===== config.mk =====
export PLATFORM = ihp-sg13g2
export DESIGN_NAME = quiz_round_ctrl
export DESIGN_NICKNAME = d
export VERILOG_FILES = /design/src/rtl/quiz_pkg.sv /design/src/rtl/buzz_arbiter.sv /design/src/rtl/quiz_round_ctrl.sv
export SDC_FILE = /design/constraint.sdc
export NUM_CORES = 1
export LEC_CHECK = 0
export BUFFER_PORTS_ARGS = -buffer_cell sg13g2_buf_2
export CELL_PAD_IN_SITES_DETAIL_PLACEMENT = 0
export CELL_PAD_IN_SITES_GLOBAL_PLACEMENT = 1
export CORE_UTILIZATION = 41
export DETAILED_ROUTE_END_ITERATION = 8
export GPL_TIMING_DRIVEN = 0
export HOLD_SLACK_MARGIN = 0.1
export PLACE_DENSITY = 0.79
export RECOVER_POWER = 100
export SYNTH_ARGS = -nofsm -noshare
export SYNTH_HDL_FRONTEND = slang
export SYNTH_SLANG_ARGS = --single-unit

===== constraint.sdc =====
create_clock -name clk -period 1.42 [get_ports clk]
set_input_delay 0.426 -clock clk [delete_from_list [all_inputs] [get_ports clk]]
set_output_delay 0.426 -clock clk [all_outputs]
set_load 0.01 [all_outputs]

===== src/rtl/quiz_pkg.sv =====
// rtl/quiz_pkg.sv - shared encodings for the quiz round controller
package quiz_pkg;

  localparam logic [2:0] ST_IDLE  = 3'd0;
  localparam logic [2:0] ST_ASK   = 3'd1;
  localparam logic [2:0] ST_JUDGE = 3'd2;
  localparam logic [2:0] ST_SHOW  = 3'd3;
  localparam logic [2:0] ST_DONE  = 3'd4;

  localparam logic [1:0] RES_NONE  = 2'b00;
  localparam logic [1:0] RES_LEFT  = 2'b01;
  localparam logic [1:0] RES_RIGHT = 2'b10;

  localparam int SCORE_W = 5;
  localparam logic [SCORE_W-1:0] SCORE_FULL = '1;

  // Shifting in a one saturates naturally once the thermometer is full.
  function automatic logic [SCORE_W-1:0] score_bump(input logic [SCORE_W-1:0] s);
    return {s[SCORE_W-2:0], 1'b1};
  endfunction

endpackage


===== src/rtl/buzz_arbiter.sv =====
// rtl/buzz_arbiter.sv - joystick press detect, lockouts and tie priority
module buzz_arbiter (
  input  logic       clk,
  input  logic       rst_n,
  input  logic       enable,
  input  logic       clear_lock,
  input  logic       lock_left,
  input  logic       lock_right,
  input  logic [8:0] joy_left,
  input  logic [8:0] joy_right,
  output logic       grant_left,
  output logic       grant_right,
  output logic [8:0] grant_vec,
  output logic       locked_left,
  output logic       locked_right
);

  logic [8:0] joy_left_r;
  logic [8:0] joy_right_r;
  logic       prio_right;
  logic       elig_left;
  logic       elig_right;

  // A press is the first cycle any button is down after all were released.
  assign elig_left  = enable && !locked_left  && (joy_left  != '0) && (joy_left_r  == '0);
  assign elig_right = enable && !locked_right && (joy_right != '0) && (joy_right_r == '0);

  assign grant_left  = elig_left  && (!elig_right || !prio_right);
  assign grant_right = elig_right && (!elig_left  ||  prio_right);
  assign grant_vec   = grant_right ? joy_right : joy_left;

  always_ff @(posedge clk or negedge rst_n) begin
    if (!rst_n) begin
      joy_left_r   <= '0;
      joy_right_r  <= '0;
      prio_right   <= 1'b0;
      locked_left  <= 1'b0;
      locked_right <= 1'b0;
    end else begin
      joy_left_r  <= joy_left;
      joy_right_r <= joy_right;
      if (elig_left && elig_right) prio_right <= !prio_right;
      if (clear_lock) begin
        locked_left  <= 1'b0;
        locked_right <= 1'b0;
      end else begin
        if (lock_left)  locked_left  <= 1'b1;
        if (lock_right) locked_right <= 1'b1;
      end
    end
  end

endmodule


===== src/rtl/quiz_round_ctrl.sv =====
// rtl/quiz_round_ctrl.sv - quiz round sequencer, judge and score keeper
module quiz_round_ctrl #(
  parameter int NUM_Q       = 9,
  parameter int WIN_SCORE   = 5,
  parameter int TIMEOUT_CYC = 1000,
  parameter int HOLD_CYC    = 4
) (
  input  logic       clk,
  input  logic       rst_n,
  input  logic       start,
  input  logic       selector,
  input  logic [8:0] joy_left,
  input  logic [8:0] joy_right,
  input  logic [8:0] answer_key,
  output logic [3:0] q_index,
  output logic       q_bank,
  output logic       q_valid,
  output logic [4:0] score_left,
  output logic [4:0] score_right,
  output logic [1:0] result,
  output logic [1:0] winner,
  output logic       busy
);
  import quiz_pkg::*;

  localparam int TW = $clog2(TIMEOUT_CYC);
  localparam logic [SCORE_W-1:0] WIN_MASK = SCORE_FULL >> (SCORE_W - WIN_SCORE);

  logic [2:0]    state;
  logic [TW-1:0] timer;
  logic [8:0]    cap_vec;
  logic          cap_left;
  logic          grant_left, grant_right, locked_left, locked_right;
  logic [8:0]    grant_vec;
  logic          start_ok, show_end, correct, lock_left, lock_right, clear_lock, other_locked;

  assign start_ok     = start && (state == ST_IDLE || state == ST_DONE);
  assign show_end     = (state == ST_SHOW) && (timer == TW'(HOLD_CYC - 1));
  assign correct      = (cap_vec == answer_key);
  assign lock_left    = (state == ST_JUDGE) && !correct &&  cap_left;
  assign lock_right   = (state == ST_JUDGE) && !correct && !cap_left;
  assign other_locked = cap_left ? locked_right : locked_left;
  assign clear_lock   = start_ok || show_end;
  assign q_valid      = (state == ST_ASK) || (state == ST_JUDGE);
  assign busy         = !(state == ST_IDLE || state == ST_DONE);

  buzz_arbiter u_arb (
    .clk          (clk),
    .rst_n        (rst_n),
    .enable       (state == ST_ASK),
    .clear_lock   (clear_lock),
    .lock_left    (lock_left),
    .lock_right   (lock_right),
    .joy_left     (joy_left),
    .joy_right    (joy_right),
    .grant_left   (grant_left),
    .grant_right  (grant_right),
    .grant_vec    (grant_vec),
    .locked_left  (locked_left),
    .locked_right (locked_right)
  );

  // The timer counts press-free ASK cycles, then doubles as the SHOW hold counter.
  always_ff @(posedge clk or negedge rst_n) begin
    if (!rst_n) begin
      state       <= ST_IDLE;
      timer       <= '0;
      cap_vec     <= '0;
      cap_left    <= 1'b0;
      q_index     <= '0;
      q_bank      <= 1'b0;
      score_left  <= '0;
      score_right <= '0;
      result      <= RES_NONE;
      winner      <= RES_NONE;
    end else begin
      case (state)
        ST_IDLE, ST_DONE: begin
          if (start) begin
            q_bank      <= selector;
            q_index     <= '0;
            score_left  <= '0;
            score_right <= '0;
            result      <= RES_NONE;
            winner      <= RES_NONE;
            timer       <= '0;
            state       <= ST_ASK;
          end
        end
        ST_ASK: begin
          if (grant_left || grant_right) begin
            cap_vec  <= grant_vec;
            cap_left <= grant_left;
            state    <= ST_JUDGE;
          end else if (timer == TW'(TIMEOUT_CYC - 1)) begin
            result <= RES_NONE;
            timer  <= '0;
            state  <= ST_SHOW;
          end else begin
            timer <= timer + 1'b1;
          end
        end
        ST_JUDGE: begin
          if (correct) begin
            if (cap_left) begin
              score_left <= score_bump(score_left);
              result     <= RES_LEFT;
            end else begin
              score_right <= score_bump(score_right);
              result      <= RES_RIGHT;
            end
            timer <= '0;
            state <= ST_SHOW;
          end else if (!other_locked) begin
            state <= ST_ASK;
          end else begin
            result <= RES_NONE;
            timer  <= '0;
            state  <= ST_SHOW;
          end
        end
        ST_SHOW: begin
          if (show_end) begin
            timer <= '0;
            if (score_left == WIN_MASK) begin
              winner <= RES_LEFT;
              state  <= ST_DONE;
            end else if (score_right == WIN_MASK) begin
              winner <= RES_RIGHT;
              state  <= ST_DONE;
            end else begin
              q_index <= (q_index == 4'(NUM_Q - 1)) ? 4'd0 : q_index + 4'd1;
              state   <= ST_ASK;
            end
          end else begin
            timer <= timer + 1'b1;
          end
        end
        default: state <= ST_IDLE;
      endcase
    end
  end

endmodule


Word-level counts from Yosys, hierarchy flattened
Index checks and enable logic that the tools add are counted.

Bits of input ports: 31. Output and inout port bits: 21. Logic and storage cells: 134. Register bits after elaboration: 63.

Add/sub/neg operators: 2. Equality and inequality tests: 22. Multiplexer cells: 46. Reductions and logical operators: 49.

Operators by type and width (count): 10-bit 2-to-1 mux (6); 10-bit case mux with 4 select lines (1); 5-bit 2-to-1 mux (5); 2-bit 2-to-1 mux (11); 4-bit 2-to-1 mux (5); 5-bit case mux with 2 select lines (2); 9-bit zero test (2); 3-bit 2-to-1 mux (6); 2-bit inequality test, second input constant (9); 9-bit nonzero test (2); 4-bit AND reduction (4); 1-bit logical AND (14); 3-bit case mux with 4 select lines (1); 10-bit by 1-bit adder with 10-bit output, second input constant (1); 10-bit == test, second input constant (1); 10-bit by 2-bit == test with 1-bit output, second input constant (1); 5-bit == test, second input constant (2); 5-bit AND reduction (2); 9-bit == test (1); 9-bit 2-to-1 mux (1); 1-bit zero test (8); 4-bit case mux with 2 select lines (1); 2-bit nonzero test (4); 3-bit by 2-bit == test with 1-bit output, second input constant (2); other kinds (16) (27).

Longest topological paths before layout
Gate-level depths: netlist of the first run.

Depth after elaboration: 10. Gate-level depth with buffers: 8. Depth with buffers taken out: 6.

Modules after synthesis
Synthesis of the first run repeated with hierarchy kept, for this count alone.

Cell total of the unflattened synthesis: 313. Area total of the unflattened synthesis: 5711.2 µm².

By module, submodules not included: quiz_round_ctrl (cells an instance 254, times used 1, area each 4227.1 µm², sequential area each 2057.5 µm²); buzz_arbiter (cells an instance 59, times used 1, area each 1484.2 µm², sequential area each 1028.8 µm²).

Least setup slack after synthesis of the first run
No wires, ideal clock.

Kind: input -> register. Start: input answer_key[4]. End: register timer[0]. Path buffers: 1. Required time: 1.298 ns. Stages: 7. Library setup time: 0.122 ns. Arrival time: 1.293 ns. Slack: 0.005 ns. Cell sequence: xor2_1 -> nor4_2 -> nand4_1 -> a221oi_1 -> and2_1 -> buf_8 -> o21ai_1.

Cells in the longest elaborated chain, start to end: 3. Elaborated cells on any way between the ends: 5. Classes of those cells: eq/ne: 2; mux: 2; reduce/logical: 1.

RTL lines: from (decl) (RTL line quiz_round_ctrl.sv:14) `input logic [8:0] answer_key,`; 9-bit == test * (RTL line quiz_round_ctrl.sv:39) `assign correct = (cap_vec == answer_key);`; 3-bit inequality test (no line) / 10-bit 2-to-1 mux (equally long branches); 4-bit AND reduction (no line) / 10-bit case mux with 4 select lines (equally long branches); to (signal assigned) (RTL line quiz_round_ctrl.sv:100) `timer <= timer + 1'b1;`; to (signal assigned) (RTL line quiz_round_ctrl.sv:136) `timer <= timer + 1'b1;`; to (decl) (RTL line quiz_round_ctrl.sv:30) `logic [TW-1:0] timer;`.

Every way passes the cells marked *; elsewhere a longest branch is shown, timed or not. A chain may end at the register's enable or synchronous reset.

Worst setup path after layout of the first run
Start: register cap_vec[1]. End: register timer[7].

Cells in the longest elaborated chain, start to end: 3. Elaborated cells on any way between the ends: 5. Classes of those cells: eq/ne: 2; mux: 2; reduce/logical: 1.

RTL lines: from (decl) (RTL line quiz_round_ctrl.sv:31) `logic [8:0] cap_vec;`; from (signal assigned) (RTL line quiz_round_ctrl.sv:92) `cap_vec <= grant_vec;`; 9-bit == test * (RTL line quiz_round_ctrl.sv:39); 3-bit inequality test (no line) / 10-bit 2-to-1 mux (equally long branches); 4-bit AND reduction (no line) / 10-bit case mux with 4 select lines (equally long branches).

Marked as above.

==> impl_results.md, run 1 <==
* Routed len/inst at approximately 26 µm
* Via/cell ratio at approximately 6.3
* Top Ports at between 50 and 60
* Largest net degree at the start of global routing at 17
* Synth Register Bits at 63
* Reported leakage power at 435.8 nW
* Root Buffer: buf_4
* Min Clock Period, post-route at 1.454 ns
* Final period utilization at 102.4%
* Slew HR at between 80 and 90%
* Num CTS Buffers at 17
* Area delta synth->final at 22.05%
* Worst-Skew Late Latency at 0.33 ns
* Synth warnings at 1
* Layout cell share with drive strength beyond 1 at 15.96%
* Dpl hpwl at between 8 and 9 mm
* Post-synthesis net count at between 300 and 400
* Starting density of the core at between 40% and 50%
* Final Setup Violations at 8
* Worst EP arrival at 1.66 ns
* Multi-input combinational cell area at between 2000 and 2500 µm²
* Final Hold Fails at 0
* Initial DRC Count at 238
* CTS tree: built
* PwrDens at around 770 nW/µm²
* Routed via count at around 2700
* Final instance area at around 6800 µm²
* Die width at 151.5 µm
* H-tree Lvls at 4
* GP Congestion at between 0.5 and 0.6
* Highest routed layer: Metal4
* Seq/Total Area, Yosys at 55.49%
* Final instance count without filler cells at about 430
* Gr usage total at between 6 and 7%
* Fin util at 51.54%
* Clock skew at 0.004607 ns
* Mapped Area at about 5600 µm²
* Storage cell area at 3099 µm²
* Top-area cell type share of the netlist area at between 50% and 60%
* CP max FO at 8
* Post-route antenna net violation count at 0
* Clock sinks at 63
* Antenna cells at 0
* Worst setup EP type: flip-flop
* Total grt overflow at 0
* Placed insts at roughly 390
* Vias in the first global route at approximately 2700
* Kind of critical path: flip-flop to flip-flop
* DR WL Metal4 at about 400 µm
* Post-synthesis cell type count at 34
* Max-fanout violation count at 1
* Slew Viols, Final at 0
* DR WL Metal3 at 4.975 mm
* Die area at between 20000 and 25000 µm²
* Post-synth top area cell: dfrbpq_1
* Commonest cells in the synthesized netlist: 63 x dfrbpq_1, 36 x o21ai_1, 35 x inv_1
* Fillers at between 700 and 800
* RSZ-0062 raised after global routing: true
* Max Fclk at 687.6 MHz
* Pwr Total at approximately 5.2 mW
* Number of nets in the layout at around 460
* Synthesized instance count at ~320
* Status: complete, but fails checks
* Well Taps at 0
* # rows at 30
* Synth Flop Type: dfrbpq_1
* Clock Path Buffers at 2
* Worst slew pin tran at 0.2538 ns
* Syn_area_per_cell at between 15 and 20 µm²
* Drc violations at 0
* Main area contributors after synthesis: dfrbpq_1 55%, o21ai_1 5.9%, inv_1 3.4%
* Die Y at ~150 µm
* Max-cap violation count at 0
* Routed WL at approximately 11 mm
* 1st-pass router iterations at 4
* Count leader, synth: dfrbpq_1
* Failing checks: max-fanout violations, negative setup slack
* Crit start category: flip-flop
* VDD IR-drop max at 22750 µV
* Hold Path Class: input port to flip-flop
* First-pass GRT wire length at about 18 mm
* Metal2 WL at 5.914 mm
* Clk pin slew, worst setup/hold paths at 0.03 ns
* Input/output buffers at 51
* Final WS setup at -0.03431 ns
* Antenna violations before repair at 0
* Core ar. at around 13000 µm²
* Dpl cell area at slightly above 6000 µm²
* Worst Path Required at between 1.5 and 2 ns
==> cells in the final DEF, fill, tap and decap left out, drive strengths merged, types with 3 or more instances in the layout <==
cell    instances
a21oi          15
nor2           16
xor2            7
nor3           14
a22oi          17
and3            4
a21o            5
and2            5
o21ai          36
buf           116
and4            6
nand3b          3
nand2          25
nand3          15
nand4          11
nand2b          7
dfrbpq         63
inv            36
nor4           12
xnor2           5
==> sequential cells by signal, summed over array words and instances, names as in the netlist, 2 cells and up <==
signal,count
timer,10
cap_vec,9
u_arb.joy_left_r,9
u_arb.joy_right_r,9
score_left,5
score_right,5
q_index,4
state,3
result,2
winner,2
==> kinds of logic (layout without fill, tap and decap cells) <==
group / count (synthesis) / in the layout / synth area share, %
and+or+nand+nor: 122 / 122 / 21.30
DFF: 63 / 63 / 55.49
buffers and inverters: 44 / 152 / 5.937
AOI/OAI and AO/OA: 75 / 75 / 13.49
muxes: 2 / 2 / 0.6524
xor gates and xnor gates: 12 / 12 / 3.131
==> stage by stage <==
stage / setup TNS, ns / worst slack [ns] / hold slack [ns]
floorplan: 0 / 0.004739 / 0.2827
global placement: -9.634 / -0.3463 / 0.2814
detailed placement: -10.46 / -0.4700 / 0.2768
CTS: 0 / 0.004211 / 0.1768
global route: -1.127 / -0.1357 / 0.1576
finish: -0.1807 / -0.03431 / 0.1910
==> final cells by class <==
cell class,instances,share of cell area [%]
Buffer,7,1.283
Clock buffer,17,5.772
Clock inverter,1,0.08017
Inverter,35,2.806
Multi-Input combinational cell,211,32.28
Sequential cell,63,45.64
Timing Repair Buffer,92,12.13
==> critical path: stages, from the launching register on <==
cell	delay, ns
dfrbpq_2	0.19
xor2_1	0.11
nor4_2	0.22
nand4_1	0.20
a221oi_1	0.20
buf_2	0.14
and2_1	0.11
buf_8	0.09
a22oi_1	0.06
==> timing repair <==
item,in CTS,in global routing
resized for setup,12,23
pin swaps,11,12
endpoints found under the setup margin,25,34
hold endpoints to repair,0,0
hold buffers,0,0
setup buffers,13,10
==> final timing paths <==
check                      slack (ns)  cells past startpoint                    to        start
hold / removal                   0.19                      1   u_arb.joy_left_r[7]  joy_left[7]
setup reg to reg                -0.03                      8              timer[7]   cap_vec[1]
min in group asynchronous        0.33                      1              timer[9]        rst_n
setup / recovery                -0.03                      8              timer[7]   cap_vec[1]
max in group asynchronous        0.30                      4  u_arb.joy_right_r[2]        rst_n
hold reg to reg                  0.29                      2             winner[1]    winner[1]
==> routing by layer <==
metal,GRT usage [%],vias to the layer above
Metal1,-,1398
Metal2,17.03,1241
Metal3,10.96,64
Metal4,0.09858,0
Metal5,0,-
==> power breakdown <==
group | switching (mW) | internal (mW) | total (mW)
clock | 0.493 | 0.849 | 1.34
sequential | 0.176 | 2.71 | 2.89
combinational | 0.532 | 0.441 | 0.973
total | 1.20 | 4.00 | 5.20
No activity file was read; power rests on OpenSTA's default activity.
==> run 2: changes to the inputs <==
--- a/config.mk
+++ b/config.mk
@@ -8,12 +8,13 @@
 export BUFFER_PORTS_ARGS = -buffer_cell sg13g2_buf_2
 export CELL_PAD_IN_SITES_DETAIL_PLACEMENT = 0
 export CELL_PAD_IN_SITES_GLOBAL_PLACEMENT = 1
-export CORE_UTILIZATION = 41
+export CORE_UTILIZATION = 49
 export DETAILED_ROUTE_END_ITERATION = 8
 export GPL_TIMING_DRIVEN = 0
 export HOLD_SLACK_MARGIN = 0.1
-export PLACE_DENSITY = 0.79
+export PLACE_DENSITY = 0.89
 export RECOVER_POWER = 100
+export SETUP_SLACK_MARGIN = 0.2
 export SYNTH_ARGS = -nofsm -noshare
 export SYNTH_HDL_FRONTEND = slang
 export SYNTH_SLANG_ARGS = --single-unit
==> constraint.sdc (replaced) <==
create_clock -name clk -period 1.8 [get_ports clk]
set_input_delay 0.54 -clock clk [delete_from_list [all_inputs] [get_ports clk]]
set_output_delay 0.54 -clock clk [all_outputs]
set_load 0.1 [all_outputs]
==> impl_results.md, run 2 (synthesis results as in run 1) <==
* Number of nets in the layout at 447 (-2.4%)
* Num CTS Buffers at 17 (unchanged)
* CP max FO at 5 (-3)
* Drc violations at 0 (unchanged)
* Hold_sp: winner[1]
* R2R setup slack at 0.26 ns (+0.29 ns)
* Final setup TNS at 0 ns (+0.1807 ns)
* R2R cell count at 11 (+3)
* Worst Path Required at 1.26 ns (-0.36 ns)
* Clock skew at 0.003944 ns (-0.0006628 ns)
* Die Y at 141.6 µm (-6.6%)
* RSZ-0062 raised after global routing: true
* Failing checks: max-fanout violations
* Input/output buffers at 51 (unchanged)
* Slew Viols, Final at 0 (unchanged)
* Routed len/inst at 25.01 µm (-5.6%)
* Slew HR at 82.71% (-7.2 points)
* Total grt overflow at 0 (unchanged)
* Reg2reg start: state[1]
* Max-cap violation count at 0 (unchanged)
* Commonest non-fill, non-tap cell in the layout: buf_1
* Clock Path Buffers at 2 (unchanged)
* Kind of critical path: flip-flop to output pin
* Worst-Skew Late Latency at 0.33 ns (about the same)
* Via/cell ratio at 6.258 (-1.4%)
* Final instance area at 6594 µm² (-2.9%)
* Placed insts at 388 (+0.26%)
* Hold path depth at 2 (+1)
* Final instance count without filler cells at 415 (-2.6%)
* Largest net degree at the start of global routing at 17 (unchanged)
* Worst slew pin tran at 0.4336 ns (+0.1799 ns)
* Status: complete, but fails checks
* Pwr Total at 4.279 mW (-18%)
* Root Buffer: buf_4
* CTS tree: built
* GP Congestion at 0.5097 (-0.33%)
* Crit start category: flip-flop
* Final period utilization at 88.80%
* # rows at 27 (-10%)
* Die area at 20040 µm² (-13%)
* Dpl cell area at 6167 µm² (+0.18%)
* Max incr delay on CP at 0.29 ns (+0.07 ns)
* Top delay family on crit path: buffers and inverters
* Vias in the first global route at 2638 (-3.3%)
* WP buf/inv at 2 (unchanged)
* Layout cell share with drive strength beyond 1 at 9.639% (-6.3 points)
* Antenna cells at 0 (unchanged)
* Count of hold-fix buffers inserted at cts at 0 (unchanged)
* PwrDens at 649.0 nW/µm² (-15%)
* First-pass GRT wire length at 16.50 mm (-6.9%)
* Worst EP arrival at 1.06 ns (-0.60 ns)
* Initial DRC Count at 179 (-25%)
* Fin util at 60.90% (+9.4 points)
* Max FFs per register at 10 (unchanged)
* Area delta synth->final at 18.53%
* Max-fanout violation count at 1 (unchanged)
* Crit Reg-Reg Endpoint: cap_vec[8]
* Min Clock Period, post-route at between 1.5 and 2 ns
* Top Ports at 52 (unchanged)
* Worst setup EP type: output pin
* Die width at 141.6 µm (-6.6%)
* Hold EP: winner[1]
* Dpl hpwl at 7.968 mm (-6.0%)
* Clk pin slew, worst setup/hold paths at 0.03 ns (about the same)
* Clock sinks at 63 (unchanged)
* Routed WL at 10.38 mm (-8.0%)
* Largest reg by FF count: timer
* Reported leakage power at 298.7 nW (-31%)
* 1st-pass router iterations at 4 (unchanged)
* Well Taps at 0 (unchanged)
* Max Fclk at between 600 and 700 MHz
* Starting density of the core at 51.38% (+9.2 points)
* Final Setup Violations at 0 (-8)
* Final Hold Fails at 0 (unchanged)
* Hold Path Class: flip-flop to flip-flop
* Crit path max-delay cell type: buf_1
* Antenna violations before repair at 0 (unchanged)
* Routed via count at 2597 (-3.9%)
* Commonest non-fill, non-tap cells in the layout: 69 x buf_1, 63 x dfrbpq_1, 36 x inv_1, 36 x o21ai_1, 25 x nand2_1
* Post-route antenna net violation count at 0 (unchanged)
* VDD IR-drop max at 12430 µV (-45%)
* H-tree Lvls at 4 (unchanged)
* Gr usage total at 7.458% (+0.62 points)
* CP Cell Sequence: nor2_1 > inv_1 > buf_1
* Core ar. at 10830 µm² (-18%)
==> run 2: how the worst max path moves through the flow <==
| stage | start | to | cells after the start |
|---|---|---|---|
| after floorplan | answer_key[4] | timer[0] | 7 |
| after global placement | answer_key[4] | timer[6] | 8 |
| after detailed placement | joy_left[0] | cap_vec[6] | 10 |
| after CTS | state[1] | q_valid | 5 |
| after global routing | state[1] | cap_vec[5] | 11 |
| final | state[0] | busy | 3 |
==> run 2: per-stage QoR <==
| stage | hold WS [ns] | setup slack, ns |
|---|---|---|
| CTS | 0.2880 | 0.2067 |
| global route | 0.2741 | 0.1119 |
| floorplan | 0.2827 | 0.2707 |
| detailed placement | 0.2850 | -0.1127 |
| finish | 0.2930 | 0.2016 |
| global placement | 0.2743 | -0.007334 |
==> run 2: cell type report <==
cell class / count / area [µm²]
inverter: 35 / 190.5
multi-input combinational: 211 / 2116
fill: 581 / 4233
timing repair buffer: 79 / 649.6
clock inverter: 1 / 5.443
clock buffer: 17 / 391.9
buffer: 9 / 154.2
sequential: 63 / 3086
==> run 2: routing by layer <==
| layer | part of all wire [%] | routed length (µm) | vias up | global-route usage [%] |
|---|---|---|---|---|
| Metal3 | 43 | 4441 | 33 | 11.62 |
| Metal2 | 56 | 5819 | 1190 | 19.06 |
| Metal5 | 0 | 0 | - | 0 |
| Metal1 | - | - | 1374 | - |
| Metal4 | 1.1 | 118 | 0 | 0 |
==> run 2: what timing repair did <==
item / 4_1_cts / 5_1_grt
pin swaps: 1 / 5
resized for setup: 5 / 6
setup buffers: 1 / 8
endpoints found under the hold margin: 0 / 0
cloned: 0 / 0
endpoints found under the setup margin: 1 / 11
==> run 2: worst min-delay path, stage by stage, from the launching register on <==
cell and delay, ns:
dfrbpq_1 0.18, a21oi_1 0.05, a21oi_1 0.03
==> run 2: power by group <==
part	switching, mW	internal [mW]	total (mW)
clock	0.375	0.670	1.04
sequential	0.126	2.13	2.26
combinational	0.607	0.370	0.977
total	1.11	3.17	4.28
==> run 3: changes to the inputs <==
--- a/config.mk
+++ b/config.mk
@@ -13,7 +13,7 @@
 export GPL_TIMING_DRIVEN = 0
 export HOLD_SLACK_MARGIN = 0.1
 export PLACE_DENSITY = 0.89
-export RECOVER_POWER = 100
+export RECOVER_POWER = 25
 export SETUP_SLACK_MARGIN = 0.2
 export SYNTH_ARGS = -nofsm -noshare
 export SYNTH_HDL_FRONTEND = slang
==> constraint.sdc (replaced) <==
create_clock -name clk -period 1.85 [get_ports clk]
set_input_delay 0.555 -clock clk [delete_from_list [all_inputs] [get_ports clk]]
set_output_delay 0.555 -clock clk [all_outputs]
set_load 0.1 [all_outputs]
==> impl_results.md, run 3 (synthesis results as in run 1) <==
* Largest reg by FF count: timer
* Min Clock Period, post-route at about 1.6 ns
* Layout cell share with drive strength beyond 1 at 16.26% (+6.6 points)
* Switching part of the total at 25.90% (about the same)
* Pwr Total at 4.135 mW (-3.4%)
* Core ar. at 10830 µm² (unchanged)
* Failing checks: max-fanout violations
* GP Congestion at 0.5226 (+2.5%)
* Hold path depth at 2 (unchanged)
* Final period utilization at 85.55%
* Number of nets in the layout at 444 (-0.67%)
* Clock skew at 0.003195 ns (-0.0007495 ns)
* Routed via count at 2602 (+0.19%)
* Initial DRC Count at 168 (-6.1%)
* VDD IR-drop max at 8214 µV (-34%)
* Crit Reg-Reg Endpoint: cap_vec[8]
* Worst Path Required at 1.29 ns (+0.03 ns)
* Final WS setup at 0.2673 ns (+0.06562 ns)
* Worst slew pin tran at 0.2548 ns (-0.1788 ns)
* Routed len/inst at 25.42 µm (+1.6%)
* Drc violations at 0 (unchanged)
* Worst setup EP type: output pin
* CP max FO at 8 (+3)
* Clock sinks at 63 (unchanged)
* Routed WL at 10.47 mm (+0.91%)
* Final Setup Violations at 0 (unchanged)
* Die Y at 141.6 µm (unchanged)
* Commonest non-fill, non-tap cell in the layout: dfrbpq_1
* Clock Path Buffers at 2 (unchanged)
* Starting density of the core at 51.38% (unchanged)
* Hold EP: winner[1]
* Max-cap violation count at 0 (unchanged)
* Clk pwr share at 24.6% (+0.2 points)
* Crit start category: flip-flop
* Hold Path Class: flip-flop to flip-flop
* Combinational share of power at 22.3% (-0.5 points)
* Dpl hpwl at 8.077 mm (+1.4%)
* H-tree Lvls at 4 (unchanged)
* Worst EP arrival at 1.03 ns (-0.03 ns)
* Pre-CTS WS at -0.1667 ns (-0.05401 ns)
* Via/cell ratio at 6.316 (+0.92%)
* Sequential power share at 53.1% (+0.4 points)
* Max-fanout violation count at 1 (unchanged)
* NetSw at 1.071 mW (-3.3%)
* Clk pin slew, worst setup/hold paths at 0.03 ns (about the same)
* Kind of critical path: flip-flop to output pin
* Reg2reg start: state[2]
* Largest net degree at the start of global routing at 17 (unchanged)
* Final setup TNS at 0 ns (unchanged)
* Hold_sp: winner[1]
* Antenna violations before repair at 0 (unchanged)
* Slew HR at 89.84% (+7.1 points)
* Root Buffer: buf_4
* R2R cell count at 9 (-2)
* Area delta synth->final at 18.79%
* Gr usage total at 7.483% (+0.025 points)
* Well Taps at 0 (unchanged)
* Post-route antenna net violation count at 0 (unchanged)
* Int Power at 3.064 mW (-3.4%)
* 1st-pass router iterations at 4 (unchanged)
* Worst-Skew Late Latency at 0.33 ns (about the same)
* Die area at 20040 µm² (unchanged)
* Final Hold Fails at 0 (unchanged)
* PwrDens at 625.8 nW/µm² (-3.6%)
* Slew Viols, Final at 0 (unchanged)
* # rows at 27 (unchanged)
* Max Fclk at between 600 and 700 MHz
* Vias in the first global route at 2640 (+0.076%)
* Num CTS Buffers at 17 (unchanged)
* Commonest non-fill, non-tap cells in the layout: 63 x dfrbpq_1, 45 x buf_1, 36 x inv_1, 36 x o21ai_1, 35 x buf_2
* Reported leakage power at 299.4 nW (+0.26%)
* Top Ports at 52 (unchanged)
* Die width at 141.6 µm (unchanged)
* R2R setup slack at 0.32 ns (+0.06 ns)
* Status: complete, but fails checks
* First-pass GRT wire length at 16.48 mm (-0.13%)
* Antenna cells at 0 (unchanged)
* RSZ-0062 raised after global routing: true
* Max FFs per register at 10 (unchanged)
* Input/output buffers at 51 (unchanged)
* CTS tree: built
* Total grt overflow at 0 (unchanged)
## run 3: power groups by stage
stage | clock network [mW] | logic, mW | registers [mW]
2_1_floorplan | 0 | 0.534 | 2.29
3_5_place_dp | 0 | 0.848 | 2.21
5_1_grt | 1.09 | 1.00 | 2.21
4_1_cts | 1.03 | 0.893 | 2.19
3_3_place_gp | 0 | 0.822 | 2.21
6_report | 1.02 | 0.924 | 2.20
## run 3: worst max-delay path by stage
stage | from | end | depth (start not counted)
floorplan | state[1] | q_valid | 3
global placement | answer_key[4] | timer[7] | 8
detailed placement | joy_left[0] | cap_vec[8] | 10
CTS | state[1] | q_valid | 5
global route | joy_left[0] | cap_vec[2] | 9
finish | state[1] | q_valid | 5
## run 3: timing repair
action,in CTS,in global routing
setup buffers,1,5
endpoints found under the setup margin,7,12
hold buffers,0,0
gates resized for setup,5,3
pin swaps,1,4
## run 3: metal layers
layer	routed length, µm	global-route usage [%]	vias up
Metal1	-	-	1365
Metal2	5602	18.43	1191
Metal4	183	0	0
Metal5	0	0	-
Metal3	4688	12.19	46
## run 3: stage by stage
stage / hold slack, ns / util, % / instance area (µm²) / cells
3_5_place_dp: 0.2844 / 56.93 / 6164 / 388
6_report: 0.2889 / 61.04 / 6608 / 412
2_1_floorplan: 0.2827 / - / 5563 / 318
5_1_grt: 0.2888 / 61.04 / 6608 / 412
3_3_place_gp: 0.2729 / 55.66 / 6026 / 369
4_1_cts: 0.2932 / 60.90 / 6594 / 407
## run 3: worst max-delay path, cell delays in order, from the launching register on
cell and delay [ns]:
dfrbpq_1 0.18, buf_2 0.11, buf_8 0.10, xnor2_1 0.10, nor2_2 0.09, buf_8 0.12
## run 3: layout make-up
type	instances	area, µm²
sequential	63	3086
fill	582	4218
buffer	9	141.5
clock inverter	1	5.443
multi-input combinational	211	2150
inverter	35	190.5
timing repair buffer	76	642.3
clock buffer	17	391.9
